$ cat config.mk
export PLATFORM = ihp-sg13g2
export DESIGN_NAME = branch_resolver
export DESIGN_NICKNAME = d
export VERILOG_FILES = /design/src/rtl/bp_pkg.sv /design/src/rtl/bp_inflight_fifo.sv /design/src/rtl/branch_resolver.sv
export SDC_FILE = /design/constraint.sdc
export NUM_CORES = 1
export LEC_CHECK = 0
export BUFFER_PORTS_ARGS = -buffer_cell sg13g2_buf_1
export CAP_MARGIN = 10
export CORE_MARGIN = 24
export CORE_UTILIZATION = 55
export CTS_CLUSTER_SIZE = 6
export DETAILED_ROUTE_END_ITERATION = 8
export PLACE_DENSITY = 0.81
export REMOVE_ABC_BUFFERS = 1
export SYNTH_ARGS = -nofsm -noshare
export SYNTH_HDL_FRONTEND = slang
export SYNTH_SLANG_ARGS = --single-unit
$ cat constraint.sdc
create_clock -name clk -period 1.55 [get_ports clk]
set_input_delay 0.155 -clock clk [delete_from_list [all_inputs] [get_ports clk]]
set_output_delay 0.155 -clock clk [all_outputs]
set_load 0.005 [all_outputs]
$ cat src/rtl/bp_pkg.sv
// bp_pkg: definitions shared by the branch resolver and its in-flight FIFO.
//   DEPTH_DEF / CNT_W_DEF : default FIFO depth and statistics-counter width
//   occ_w()               : bit width needed to hold an occupancy of 0..depth
//   entry_t               : one in-flight branch {pending, pred}
package bp_pkg;

   localparam int DEPTH_DEF = 4;
   localparam int CNT_W_DEF = 16;

   function automatic int occ_w(input int depth);
      return $clog2(depth + 1);
   endfunction

   // pending = request issued, prediction not yet returned by the predictor
   typedef struct packed {
      logic pending;
      logic pred;
   } entry_t;

endpackage

$ cat src/rtl/bp_inflight_fifo.sv
// bp_inflight_fifo: program-ordered store of predicted, unresolved branches.
//   clk, rst_n : clock, asynchronous active-low reset
//   push       : allocate the tail slot as pending
//   pop        : retire the head slot
//   flush      : discard every entry (takes priority over all else)
//   pred_in    : predictor output, captured into the slot pushed last cycle
//   head_pred  : prediction of the head entry, bypassing pred_in while pending
//   capture    : a prediction is being captured this cycle
//   count      : current occupancy
module bp_inflight_fifo
   import bp_pkg::*;
#(
   parameter int DEPTH = DEPTH_DEF,
   localparam int OCC_W = occ_w(DEPTH),
   localparam int PTR_W = $clog2(DEPTH)
) (
   input  logic             clk,
   input  logic             rst_n,
   input  logic             push,
   input  logic             pop,
   input  logic             flush,
   input  logic             pred_in,
   output logic             head_pred,
   output logic             capture,
   output logic [OCC_W-1:0] count
);

   logic [PTR_W-1:0] wr_ptr;
   logic [PTR_W-1:0] rd_ptr;
   logic [PTR_W-1:0] pend_ptr;
   logic             pend_flag;
   logic [DEPTH-1:0] pend_vec;
   logic [DEPTH-1:0] pred_vec;

   // Each slot is its own register so that flush can clear all pending
   // flags in one edge.
   generate
      for (genvar gi = 0; gi < DEPTH; gi++) begin : g_slot
         entry_t slot;
         always_ff @(posedge clk or negedge rst_n) begin
            if (!rst_n) begin
               slot <= '0;
            end else if (flush) begin
               slot.pending <= 1'b0;
            end else if (push && (wr_ptr == PTR_W'(gi))) begin
               slot <= '{pending: 1'b1, pred: 1'b0};
            end else if (pend_flag && (pend_ptr == PTR_W'(gi))) begin
               slot <= '{pending: 1'b0, pred: pred_in};
            end
         end
         assign pend_vec[gi] = slot.pending;
         assign pred_vec[gi] = slot.pred;
      end
   endgenerate

   // A branch may be resolved in the very cycle its prediction arrives.
   assign head_pred = pend_vec[rd_ptr] ? pred_in : pred_vec[rd_ptr];
   assign capture   = pend_flag;

   always_ff @(posedge clk or negedge rst_n) begin
      if (!rst_n) begin
         wr_ptr    <= '0;
         rd_ptr    <= '0;
         pend_ptr  <= '0;
         pend_flag <= 1'b0;
         count     <= '0;
      end else if (flush) begin
         wr_ptr    <= '0;
         rd_ptr    <= '0;
         pend_flag <= 1'b0;
         count     <= '0;
      end else begin
         if (push) begin
            wr_ptr   <= wr_ptr + PTR_W'(1);
            pend_ptr <= wr_ptr;
         end
         if (pop) begin
            rd_ptr <= rd_ptr + PTR_W'(1);
         end
         pend_flag <= push;
         count     <= count + OCC_W'(push) - OCC_W'(pop);
      end
   end

endmodule

$ cat src/rtl/branch_resolver.sv
// branch_resolver: requester-side partner of a 2-bit branch predictor.
//   fetch_branch / fetch_ready            : branch handshake from fetch
//   fetch_pred_valid / fetch_pred_taken   : prediction returned to fetch
//   pred_request / pred_prediction        : query to / answer from predictor
//   pred_result / pred_taken              : training update to predictor
//   ex_resolve / ex_taken                 : oldest branch resolved by execute
//   mispredict                            : registered one-cycle pulse
//   inflight                              : occupancy of the in-flight FIFO
//   resolved_cnt / mispredict_cnt         : saturating statistics
//   protocol_err                          : sticky, resolve with nothing in flight
module branch_resolver
   import bp_pkg::*;
#(
   parameter int DEPTH = DEPTH_DEF,
   parameter int CNT_W = CNT_W_DEF
) (
   input  logic                       clk,
   input  logic                       rst_n,
   input  logic                       fetch_branch,
   output logic                       fetch_ready,
   output logic                       fetch_pred_valid,
   output logic                       fetch_pred_taken,
   output logic                       pred_request,
   input  logic                       pred_prediction,
   output logic                       pred_result,
   output logic                       pred_taken,
   input  logic                       ex_resolve,
   input  logic                       ex_taken,
   output logic                       mispredict,
   output logic [$clog2(DEPTH+1)-1:0] inflight,
   output logic [CNT_W-1:0]           resolved_cnt,
   output logic [CNT_W-1:0]           mispredict_cnt,
   output logic                       protocol_err
);

   localparam int OCC_W = occ_w(DEPTH);

   logic accept;
   logic resolve;
   logic mismatch;
   logic flush_now;
   logic head_pred;
   logic capture;

   bp_inflight_fifo #(.DEPTH(DEPTH)) u_fifo (
      .clk       (clk),
      .rst_n     (rst_n),
      .push      (accept),
      .pop       (resolve),
      .flush     (flush_now),
      .pred_in   (pred_prediction),
      .head_pred (head_pred),
      .capture   (capture),
      .count     (inflight)
   );

   // Nothing is accepted in a flush cycle, so a new branch never lands in
   // a FIFO that is being discarded.
   assign flush_now   = mismatch;
   assign fetch_ready = (inflight < OCC_W'(DEPTH)) & ~flush_now;
   assign accept      = fetch_branch & fetch_ready;
   assign pred_request = accept;

   assign resolve     = ex_resolve & (inflight != '0);
   assign pred_result = resolve;
   assign pred_taken  = ex_taken;
   assign mismatch    = resolve & (ex_taken != head_pred);

   assign fetch_pred_valid = capture;
   assign fetch_pred_taken = pred_prediction;

   always_ff @(posedge clk or negedge rst_n) begin
      if (!rst_n) begin
         mispredict     <= 1'b0;
         resolved_cnt   <= '0;
         mispredict_cnt <= '0;
         protocol_err   <= 1'b0;
      end else begin
         mispredict <= mismatch;
         if (resolve && (resolved_cnt != '1)) begin
            resolved_cnt <= resolved_cnt + CNT_W'(1);
         end
         if (mismatch && (mispredict_cnt != '1)) begin
            mispredict_cnt <= mispredict_cnt + CNT_W'(1);
         end
         if (ex_resolve && (inflight == '0)) begin
            protocol_err <= 1'b1;
         end
      end
   end

endmodule

Yosys cells after proc, flatten, opt, wreduce, memory -nomap -nowiden
Cells that the tools add are included.
{"block": "op_classes", "eq_ne": 9, "magnitude_cmp": 2, "add_sub_neg": 6, "reduce_logical": 30, "bitwise": 5, "mux": 23}
{"op": "$add 16x1->16 const B", "n": 2}
{"op": "$ne 16x16->1 const B", "n": 2}
{"op": "$mux 2", "n": 12}
{"op": "$reduce_bool 3->1", "n": 5}
{"op": "$reduce_bool 2->1", "n": 6}
{"op": "$logic_and 1x1->1", "n": 11}
{"op": "$reduce_and 2->1", "n": 5}
{"op": "$eq 2x2->1 const B", "n": 4}
{"op": "$mux 1", "n": 8}
{"op": "$add 2x1->2 const B", "n": 2}
{"op": "$and 1x1->1", "n": 4}
{"op": "$bmux 1 s2", "n": 2}
{"op": "$eq 2x1->1 const B", "n": 2}
{"op": "$logic_not 2->1", "n": 2}
{"op": "$add 3x1->3", "n": 1}
{"op": "$logic_not 3->1", "n": 1}
{"op": "$lt 2x3->1 const B", "n": 1}
{"op": "$lt 3x3->1 const B", "n": 1}
{"op": "$mux 3", "n": 1}
{"op": "$sub 3x1->3", "n": 1}
{"op": "$ne 1x1->1", "n": 1}
{"op": "$not 1->1", "n": 1}
{"block": "totals", "ff_bits": 52}

Depth between registers and ports, before layout
Gate-level depths: netlist of run 1.
{"block": "logic_depth", "word_depth": 11, "depth_mapped": 6, "depth_no_buf": 6}

Hierarchy
Synthesis of run 1 repeated with hierarchy kept, for this count alone.
{"block": "unflattened", "hier_cells": 262, "hier_area_um2": 4704.7}
{"module": "branch_resolver", "instances": 1, "cells_each": 168, "area_per_inst_um2": 3011.9}
{"module": "bp_inflight_fifo", "instances": 1, "cells_each": 94, "area_per_inst_um2": 1692.8}

Worst setup path before layout of run 1
No wires, ideal clock.
{"block": "synth_path", "path_kind": "reg-to-reg", "start": "reg u_fifo.g_slot[2].slot[1] (netlist bit)", "end": "reg mispredict_cnt[14]", "setup_ps": 118, "setup_slack_ps": 363, "arrival_ps": 1069, "path_stages_with_launch": 7, "path_cell_list": "dfrbpq_1 -> mux2_1 -> mux4_1 -> mux2_1 -> buf_4 -> nand4_1 -> mux2_1"}
{"block": "synth_between", "elab_chain_len": 6}
{"element": "start: declaration", "line": "bp_inflight_fifo.sv:39", "source": "entry_t slot;"}
{"element": "start signal: assignment", "line": "bp_inflight_fifo.sv:46", "source": "slot <= '{pending: 1'b1, pred: 1'b0};"}
{"element": "start signal: assignment", "line": "bp_inflight_fifo.sv:48", "source": "slot <= '{pending: 1'b0, pred: pred_in};"}
{"element": "$bmux 1 s2", "line": "bp_inflight_fifo.sv:57", "source": "assign head_pred = pend_vec[rd_ptr] ? pred_in : pred_vec[rd_ptr];"}
{"element": "$mux 1 (not written as such)", "line": "bp_inflight_fifo.sv:57"}
{"element": "$mux 1", "line": "bp_inflight_fifo.sv:57"}
{"element": "$ne 1x1->1", "line": "branch_resolver.sv:67", "source": "assign mismatch = resolve & (ex_taken != head_pred);"}
{"element": "$and 1x1->1", "line": "branch_resolver.sv:67"}
{"element": "$logic_and 1x1->1", "line": "branch_resolver.sv:83", "source": "if (mismatch && (mispredict_cnt != '1)) begin"}
{"element": "end signal: assignment", "line": "branch_resolver.sv:84", "source": "mispredict_cnt <= mispredict_cnt + CNT_W'(1);"}
{"element": "end: declaration", "line": "branch_resolver.sv:32", "source": "output logic [CNT_W-1:0] mispredict_cnt,"}
No other way between the ends. The select of a mux whose other input is x is not followed.
A chain may end at the register's enable or synchronous reset.

Worst setup path in the final report of run 1
{"block": "layout_path", "start": "reg u_fifo.g_slot[1].slot[1] (netlist bit)", "end": "out pred_request"}
{"block": "layout_between", "elab_chain_len": 8}
{"element": "start: declaration", "line": "bp_inflight_fifo.sv:39"}
{"element": "start signal: assignment", "line": "bp_inflight_fifo.sv:46"}
{"element": "start signal: assignment", "line": "bp_inflight_fifo.sv:48"}
{"element": "$bmux 1 s2", "line": "bp_inflight_fifo.sv:57"}
{"element": "$mux 1 (not written as such)", "line": "bp_inflight_fifo.sv:57"}
{"element": "$mux 1", "line": "bp_inflight_fifo.sv:57"}
{"element": "$ne 1x1->1", "line": "branch_resolver.sv:67"}
{"element": "$and 1x1->1", "line": "branch_resolver.sv:67"}
{"element": "$not 1->1 (no source line)"}
{"element": "$and 1x1->1", "line": "branch_resolver.sv:60", "source": "assign fetch_ready = (inflight < OCC_W'(DEPTH)) & ~flush_now;"}
{"element": "$and 1x1->1", "line": "branch_resolver.sv:61", "source": "assign accept = fetch_branch & fetch_ready;"}
{"element": "end: declaration", "line": "branch_resolver.sv:23", "source": "output logic pred_request,"}
No other way between the ends. The select of a mux whose other input is x is not followed.

==> flow_metrics.env, run 1 <==
export IMPL_run_status="complete, no violations"
export IMPL_hpwlAfterDp_mm=6.212
export IMPL_netlist_top_cells_area="dfrbpq_1 56%, xnor2_1 6.1%, mux2_1 4.8%"
export IMPL_via_per_inst=6.061
export IMPL_numCtsBuffers=9
export IMPL_n_antenna_cell=0
export IMPL_cts_root_buf="buf_4"
export IMPL_via_count=1897
export IMPL_rr_startpoint="resolved_cnt[1]"
export IMPL_n_tap_cell=0
export IMPL_gp_congestion=0.5272
export IMPL_r2r_cells=5
export IMPL_preCtsSetupSlack_ns=0.1449
export IMPL_drc=0
export IMPL_finalHoldViolations=0
export IMPL_clkSinkCount=52
export IMPL_report_final_setup_viol=0
export IMPL_period_needed_ns=1.463
export IMPL_fin_ws_ns=0.08731
export IMPL_die_area_um2=19310
export IMPL_yosysWarnings=1
export IMPL_grt_first_pass_wirelength_mm=12.33
export IMPL_ys_seq_elements=52
export IMPL_arrival_ns=1.31
export IMPL_wl_per_cell_um=24.85
export IMPL_finalCritPeriodShare_pct=94.37
export IMPL_finClkSkew_ns=0.006646
export IMPL_whs_endpoint="u_fifo.g_slot[3].slot[0]"
export IMPL_pin_count=49
export IMPL_htree_levels=3
export IMPL_drive_gt1_share_pct=7.029
export IMPL_syn_area_per_cell_um2=18.73
export IMPL_drv_cap=0
export IMPL_rsz0062_at_grt="no"
export IMPL_portBuffers=48
export IMPL_critPathMaxFanout=7
export IMPL_cts_tree="done"
export IMPL_max_clock_freq_mhz=683.7
export IMPL_area_growth_pct=12.44
export IMPL_die_width_um=139.0
export IMPL_grt_pass1_vias=1950
export IMPL_drv_slew=0
export IMPL_synth_top_area_share_pct=55.98
export IMPL_cpPeakStageDelay_ns=0.21
export IMPL_cpMaxStageDelayCell="dfrbpq_1"
export IMPL_ir_worst_vdd_mv=5.608
export IMPL_postRouteAntennaNets=0
export IMPL_p_leak_nw=195.6
export IMPL_path_class="reg -> out"
export IMPL_tns_ns=0
export IMPL_hold_class="in -> reg"
export IMPL_yosys_area_top_type="dfrbpq_1"
export IMPL_overflow=0
export IMPL_cp_num_buf_inv=2
export IMPL_end_kind="output port"
export IMPL_antenna_found_initial=0
export IMPL_start_kind="register"
export IMPL_num_rows=23
export IMPL_synth_cell_type_count=32
export IMPL_first_pass_iters=4
export IMPL_syn_area_um2=4551
export IMPL_cp_data_required_time_ns=1.39
export IMPL_routed_wl_mm=7.777
export IMPL_start_util_pct=57.69
export IMPL_relSlewSlack_pct=90.61
export IMPL_grt_max_degree=9
export IMPL_r2r_slack_ns=0.23
export IMPL_drv_fanout=0
export IMPL_synth_cells=243
export IMPL_powerDensity_nw_per_um2=766.9
export IMPL_clockBufferDepth=2
export IMPL_clock_latency_ns=0.23
export IMPL_worst_slew_pin_slew_ns=0.2355
export IMPL_fp_dieH_um=139.0
export IMPL_core_um2=7887
export IMPL_min_path_cells=3
export IMPL_num_fill_cells=402
export IMPL_critPathTopFamily="multiplexers"
export IMPL_fin_total_pwr_mw=3.924
export IMPL_hp_start="pred_prediction"
export IMPL_clk_pin_slew_ns=0.05
export IMPL_dr_first_iter_drc_count=92
export IMPL_track_usage_pct=5.665
export IMPL_r2r_end="resolved_cnt[9]"
export IMPL_synth_seq_area_share_pct=55.98
export IMPL_crit_chain="mux2_1 -> mux4_1 -> mux2_2 -> buf_4 -> nor2_2 -> buf_2"
export IMPL_nNetsFinal=317
[synth_stat cells]
| cell | number |
|---|---|
| nor4_2 | 1 |
| nand3b_1 | 2 |
| and4_2 | 1 |
| nand2_1 | 21 |
| and3_1 | 2 |
| nor4_1 | 2 |
| nor2_2 | 1 |
| mux2_1 | 12 |
| buf_4 | 2 |
| nor2_1 | 18 |
| a22oi_1 | 1 |
| a21oi_1 | 14 |
| nand4_1 | 8 |
| dfrbpq_1 | 52 |
| and2_1 | 5 |
| buf_2 | 1 |
| nor3_1 | 10 |
| nand2b_2 | 2 |
| nand3_1 | 10 |
| inv_1 | 15 |
| o21ai_1 | 17 |
| nand2b_1 | 5 |
| nor3_2 | 1 |
| and4_1 | 6 |
| or2_1 | 1 |
| buf_1 | 2 |
| nor2b_1 | 2 |
| inv_2 | 1 |
| xnor2_1 | 19 |
| xor2_1 | 7 |
| mux4_1 | 1 |
| a21o_1 | 1 |
[per-stage QoR]
step | instance area, um2 | util [%] | hold WS [ns] | std cells
final | 5117 | 64.87 | 0.2107 | 313
after global routing | 5117 | 64.87 | 0.2125 | 313
after CTS | 5108 | 64.76 | 0.2028 | 313
after detailed placement | 4953 | 62.80 | 0.2760 | 300
after global placement | 4953 | 62.80 | 0.2725 | 300
after floorplan | 4498 | - | 0.2520 | 238
[how the worst max path moves through the flow]
stage                                   from                  endpoint  slack [ns]  depth (start not counted)
floorplan           u_fifo.g_slot[2].slot[1]        mispredict_cnt[14]        0.16                          5
global route        u_fifo.g_slot[1].slot[1]              pred_request       0.006                          6
detailed placement           pred_prediction  u_fifo.g_slot[0].slot[0]        0.14                          8
finish              u_fifo.g_slot[1].slot[1]              pred_request        0.09                          6
global placement             pred_prediction  u_fifo.g_slot[0].slot[0]        0.20                          8
CTS                 u_fifo.g_slot[1].slot[1]              pred_request        0.02                          6
[area by class of cell]
| cell class | instances | area, um2 | share of cell area [%] |
|---|---|---|---|
| Timing Repair Buffer | 62 | 464.5 | 9.078 |
| Clock inverter | 4 | 21.77 | 0.4255 |
| Sequential cell | 52 | 2547 | 49.79 |
| Inverter | 16 | 88.91 | 1.738 |
| Clock buffer | 9 | 130.6 | 2.553 |
| Multi-Input combinational cell | 170 | 1863 | 36.42 |
[cells in the final DEF (no fill, tap or decap), types with 8 or more instances in the layout]
cell and count:
a21oi_1 14, buf_1 57, buf_4 10, dfrbpq_1 52, inv_1 19, mux2_1 11
nand2_1 21, nand3_1 10, nand4_1 8, nor2_1 18, nor3_1 10, o21ai_1 17
xnor2_1 19
[repair_timing]
action / in CTS / in global routing
setup endpoints to repair: 1 / 1
gates cloned: 0 / 0
hold buffers: 0 / 0
setup buffers: 0 / 0
pin swaps: 0 / 1
resized for setup: 1 / 3
[sequential cells by signal (all words and copies together), names as in the netlist]
name	count
mispredict_cnt	16
resolved_cnt	16
u_fifo.g_slot.slot	8
u_fifo.count	3
u_fifo.pend_ptr	2
u_fifo.rd_ptr	2
u_fifo.wr_ptr	2
mispredict	1
protocol_err	1
u_fifo.capture	1
[worst reg2reg max path, delay by kind of cell (launching register included)]
family	cells	stage delay [ns]
flops	1	0.24
simple gates	4	0.88
xor+xnor	1	0.09
[kinds of logic after synthesis]
logic type / Yosys count / share of synthesized area, %
AO/OA/AOI/OAI: 33 / 6.698
XOR/XNOR: 26 / 8.294
buffers and inverters: 21 / 3.110
flip-flops: 52 / 55.98
multiplexers: 13 / 5.622
AND/OR/NAND/NOR: 98 / 20.30
[routing by layer]
metal	global-route usage (%)	vias to the layer above	wire, um
Metal5	0	-	0
Metal4	0	0	85
Metal3	8.533	22	3358
Metal2	14.86	857	4333
Metal1	-	1018	-
[report_power, final]
group | total, mW | internal, mW | switching, mW
Combinational | 0.898 | 0.444 | 0.454
Clock | 0.506 | 0.222 | 0.284
Sequential | 2.52 | 2.29 | 0.231
No activity file was read; power rests on OpenSTA's default activity.
==> run 2: changes to the inputs <==
==> constraint.sdc (replaced) <==
create_clock -name clk -period 1.6 [get_ports clk]
set_input_delay 0.16 -clock clk [delete_from_list [all_inputs] [get_ports clk]]
set_output_delay 0.16 -clock clk [all_outputs]
set_load 0.005 [all_outputs]
==> flow_metrics.env, run 2 (synthesis results as in run 1) <==
export IMPL_dp_cells=302
export IMPL_finalCritPeriodShare_pct=91.22
export IMPL_r2r_end="mispredict_cnt[14]"
export IMPL_clock_latency_ns=0.23
export IMPL_wl_per_cell_um=24.09
export IMPL_worst_slew_pin_slew_ns=0.2509
export IMPL_pin_count=49
export IMPL_cts_tree="done"
export IMPL_hpwlAfterDp_mm=6.037
export IMPL_area_growth_pct=12.88
export IMPL_grt_pass1_vias=1977
export IMPL_fin_total_pwr_mw=3.779
export IMPL_n_tap_cell=0
export IMPL_clk_pin_slew_ns=0.05
export IMPL_grt_first_pass_wirelength_mm=12.31
export IMPL_p_leak_nw=193.5
export IMPL_drive_gt1_share_pct=6.032
export IMPL_arrival_ns=1.30
export IMPL_end_kind="output port"
export IMPL_fp_dieH_um=139.0
export IMPL_powerDensity_nw_per_um2=735.8
export IMPL_metal2_length_mm=4.229
export IMPL_drc=0
export IMPL_gp_congestion=0.5248
export IMPL_critPathMaxFanout=7
export IMPL_final_util_pct=65.13
export IMPL_postRouteAntennaNets=0
export IMPL_die_width_um=139.0
export IMPL_numCtsBuffers=9
export IMPL_via_per_inst=5.924
export IMPL_hold_class="in -> reg"
export IMPL_num_rows=23
export IMPL_drv_slew=0
export IMPL_clkSinkCount=52
export IMPL_clockBufferDepth=2
export IMPL_r2r_slack_ns=0.24
export IMPL_portBuffers=48
export IMPL_finalHoldViolations=0
export IMPL_ir_worst_vdd_mv=6.108
export IMPL_period_needed_ns=1.460
export IMPL_drv_cap=0
export IMPL_cp_data_required_time_ns=1.44
export IMPL_drv_fanout=0
export IMPL_rsz0062_at_grt="no"
export IMPL_via_count=1866
export IMPL_path_class="reg -> out"
export IMPL_start_util_pct=57.69
export IMPL_htree_levels=3
export IMPL_antenna_found_initial=0
export IMPL_max_clock_freq_mhz=685.2
export IMPL_start_kind="register"
export IMPL_finClkSkew_ns=0.002675
export IMPL_dr_first_iter_drc_count=135
export IMPL_run_status="complete, no violations"
export IMPL_layout_commonest_cell="buf_1"
export IMPL_crit_end="pred_request"
export IMPL_cts_root_buf="buf_4"
export IMPL_cts_setup_buffers=0
export IMPL_n_antenna_cell=0
export IMPL_metal3WireLength_mm=3.273
export IMPL_final_cell_mix="61 x buf_1, 52 x dfrbpq_1, 21 x nand2_1"
export IMPL_cp_startpoint="u_fifo.g_slot[2].slot[1]"
export IMPL_cts_resized=0
export IMPL_track_usage_pct=5.650
export IMPL_core_um2=7887
export IMPL_relSlewSlack_pct=89.99
export IMPL_top_regs="mispredict_cnt x16, resolved_cnt x16, u_fifo.g_slot.slot x8"
export IMPL_instances_no_fill=315
export IMPL_grt_max_degree=9
export IMPL_tns_ns=0
export IMPL_ctsHoldBuffers=0
export IMPL_rr_startpoint="u_fifo.g_slot[2].slot[1]"
export IMPL_r2r_cells=6
export IMPL_overflow=0
export IMPL_dr_wl_metal4_um=84
export IMPL_report_final_setup_viol=0
export IMPL_first_pass_iters=4
export IMPL_routed_wl_mm=7.587
export IMPL_nNetsFinal=319
export IMPL_die_area_um2=19310
-- run 2: cell count changes in the layout (fill, tap and decap cells not counted) --
cell,before,now
buf_4,10,12
buf_1,57,61
mux2_2,1,0
buf_2,4,0
mux2_1,11,12
-- run 2: power by group --
part,switching (mW),internal [mW]
Sequential,0.220,2.22
Clock,0.269,0.215
Combinational,0.430,0.428
-- run 2: final cells by class --
type / count / area, um2
sequential: 52 / 2547
fill: 400 / 2751
inverter: 16 / 88.91
clock buffer: 9 / 130.6
multi-input combinational: 170 / 1862
timing repair buffer: 64 / 486.3
clock inverter: 4 / 21.77
-- run 2: worst min path at each step --
stage	from	end	slack (ns)	cells after the start
6_report	pred_prediction	u_fifo.g_slot[0].slot[0]	0.21	3
5_1_grt	pred_prediction	u_fifo.g_slot[1].slot[0]	0.21	3
4_1_cts	pred_prediction	u_fifo.g_slot[3].slot[0]	0.20	3
3_5_place_dp	protocol_err	protocol_err	0.28	1
3_3_place_gp	protocol_err	protocol_err	0.27	1
2_1_floorplan	rst_n	mispredict	0.26	0
-- run 2: through the flow --
stage               hold WS, ns  cell area [um2]  setup slack [ns]
floorplan                0.2570             4498            0.2121
finish                   0.2061             5137            0.1405
global placement         0.2728             4977            0.1988
global route             0.2107             5137           0.03467
detailed placement       0.2784             4977            0.1554
CTS                      0.1982             5129           0.03284
-- run 2: metal layers --
layer / part of all wire (%) / track usage, % / vias to the layer above
Metal4: 1.1 / 0 / 0
Metal1: - / - / 1020
Metal5: 0 / 0 / -
Metal2: 56 / 14.65 / 821
Metal3: 43 / 8.643 / 25
-- run 2: critical path, stage by stage, from the launching register on --
cell,delay (ns)
dfrbpq_1,0.20
mux2_1,0.17
mux4_1,0.21
mux2_1,0.17
buf_4,0.11
nor2_2,0.10
buf_1,0.11
==> run 3: changes to the inputs <==
==> constraint.sdc (replaced) <==
create_clock -name clk -period 1.45 [get_ports clk]
set_input_delay 0.145 -clock clk [delete_from_list [all_inputs] [get_ports clk]]
set_output_delay 0.145 -clock clk [all_outputs]
set_load 0.005 [all_outputs]
==> flow_metrics.env, run 3 (synthesis results as in run 1) <==
export IMPL_finalHoldViolations=0
export IMPL_preCtsSetupSlack_ns=0.04894
export IMPL_metal2_length_mm=4.152
export IMPL_finClkSkew_ns=0.003470
export IMPL_via_per_inst=5.913
export IMPL_clockBufferDepth=2
export IMPL_core_um2=7887
export IMPL_pin_count=49
export IMPL_area_growth_pct=15.47
export IMPL_grt_pass1_vias=2008
export IMPL_drive_gt1_share_pct=9.627
export IMPL_dr_first_iter_drc_count=123
export IMPL_via_count=1904
export IMPL_metal3WireLength_mm=3.398
export IMPL_antenna_found_initial=0
export IMPL_drv_fanout=0
export IMPL_min_path_cells=3
export IMPL_start_kind="register"
export IMPL_wl_per_cell_um=23.97
export IMPL_gp_congestion=0.5264
export IMPL_cts_root_buf="buf_4"
export IMPL_report_final_setup_viol=0
export IMPL_htree_levels=3
export IMPL_worst_slew_pin_slew_ns=0.2894
export IMPL_r2r_cells=7
export IMPL_arrival_ns=1.25
export IMPL_grt_first_pass_wirelength_mm=12.46
export IMPL_clkSinkCount=52
export IMPL_cts_tree="done"
export IMPL_final_util_pct=66.62
export IMPL_rsz0062_at_grt="yes"
export IMPL_first_pass_iters=4
export IMPL_multi_input_area_um2=1878
export IMPL_start_util_pct=57.69
export IMPL_end_kind="output port"
export IMPL_r2r_slack_ns=0.12
export IMPL_clk_pin_slew_ns=0.05
export IMPL_powerDensity_nw_per_um2=818.6
export IMPL_run_status="complete, no violations"
export IMPL_track_usage_pct=5.733
export IMPL_relSlewSlack_pct=88.46
export IMPL_overflow=0
export IMPL_finalCritPeriodShare_pct=95.99
export IMPL_grt_max_degree=9
export IMPL_num_fill_cells=380
export IMPL_die_width_um=139.0
export IMPL_cp_data_required_time_ns=1.31
export IMPL_nNetsFinal=326
export IMPL_die_area_um2=19310
export IMPL_routed_wl_mm=7.717
export IMPL_seqCellArea_um2=2553
export IMPL_placed_area_um2=4981
export IMPL_clock_latency_ns=0.23
export IMPL_drv_cap=0
export IMPL_top_regs="mispredict_cnt x16, resolved_cnt x16, u_fifo.g_slot.slot x8"
export IMPL_fp_dieH_um=139.0
export IMPL_n_antenna_cell=0
export IMPL_critPathMaxFanout=7
export IMPL_max_clock_freq_mhz=718.4
export IMPL_num_rows=23
export IMPL_drc=0
export IMPL_hpwlAfterDp_mm=6.123
export IMPL_instances_no_fill=322
export IMPL_path_class="reg -> out"
export IMPL_ir_worst_vdd_mv=13.35
export IMPL_hold_class="in -> reg"
export IMPL_dp_cells=303
export IMPL_period_needed_ns=1.392
export IMPL_drv_slew=0
export IMPL_layout_commonest_cell="buf_1"
export IMPL_dr_wl_metal4_um=166
export IMPL_final_cell_mix="62 x buf_1, 49 x dfrbpq_1, 21 x nand2_1"
export IMPL_n_tap_cell=0
export IMPL_finalInstanceArea_um2=5255
export IMPL_tns_ns=0
export IMPL_ctsHoldBuffers=0
export IMPL_fin_ws_ns=0.05808
export IMPL_numCtsBuffers=9
export IMPL_p_leak_nw=192.3
export IMPL_postRouteAntennaNets=0
export IMPL_portBuffers=48
run 3: cell types whose count changed in the layout (fill, tap and decap cells not counted), sizes merged:
cell,delta
buf,+7
run 3: through the flow:
step | total power [mW] | hold WS (ns)
final | 4.302 | 0.1918
after global routing | 4.555 | 0.1956
after CTS | 4.239 | 0.1849
after detailed placement | 3.684 | 0.2752
after global placement | 3.650 | 0.2761
after floorplan | 3.289 | 0.2420
run 3: final cells by class:
type | count | share of cell area, %
inverters | 16 | 1.692
clock buffers | 9 | 2.486
clock inverters | 4 | 0.4144
multi-input cells | 170 | 35.74
repair buffers | 71 | 11.08
flip-flops and latches | 52 | 48.58
run 3: per-layer routing:
metal   GRT usage [%]  share of wire, %
Metal2          14.70                54
Metal3          8.897                44
Metal4              0               2.2
Metal5              0                 0
run 3: worst max-delay path: stages (launching register included):
cell and delay, ns:
dfrbpq_2 0.20, mux2_1 0.16, mux4_1 0.21, mux2_2 0.16, buf_8 0.09, buf_16 0.07
nor2_2 0.04, buf_2 0.08
run 3: worst paths after layout:
| kind | startpoint | endpoint |
|---|---|---|
| worst max-delay path | u_fifo.g_slot[2].slot[1] | fetch_ready |
| worst min-delay path | pred_prediction | u_fifo.g_slot[3].slot[0] |
| worst max register to register | u_fifo.g_slot[2].slot[1] | mispredict_cnt[3] |
| worst min register to register | protocol_err | protocol_err |
| max in group asynchronous | rst_n | resolved_cnt[2] |
| min in group asynchronous | rst_n | u_fifo.g_slot[2].slot[1] |
run 3: repair_timing:
item                                    4_1_cts  5_1_grt
endpoints found under the setup margin        2        5
pin swaps                                     0        1
hold endpoints to repair                      0        0
gates resized for setup                       4        9
setup buffers                                 3        3
run 3: power breakdown:
group | switching, mW | internal (mW)
sequential | 0.247 | 2.45
clock | 0.293 | 0.237
combinational | 0.504 | 0.566
total | 1.04 | 3.26
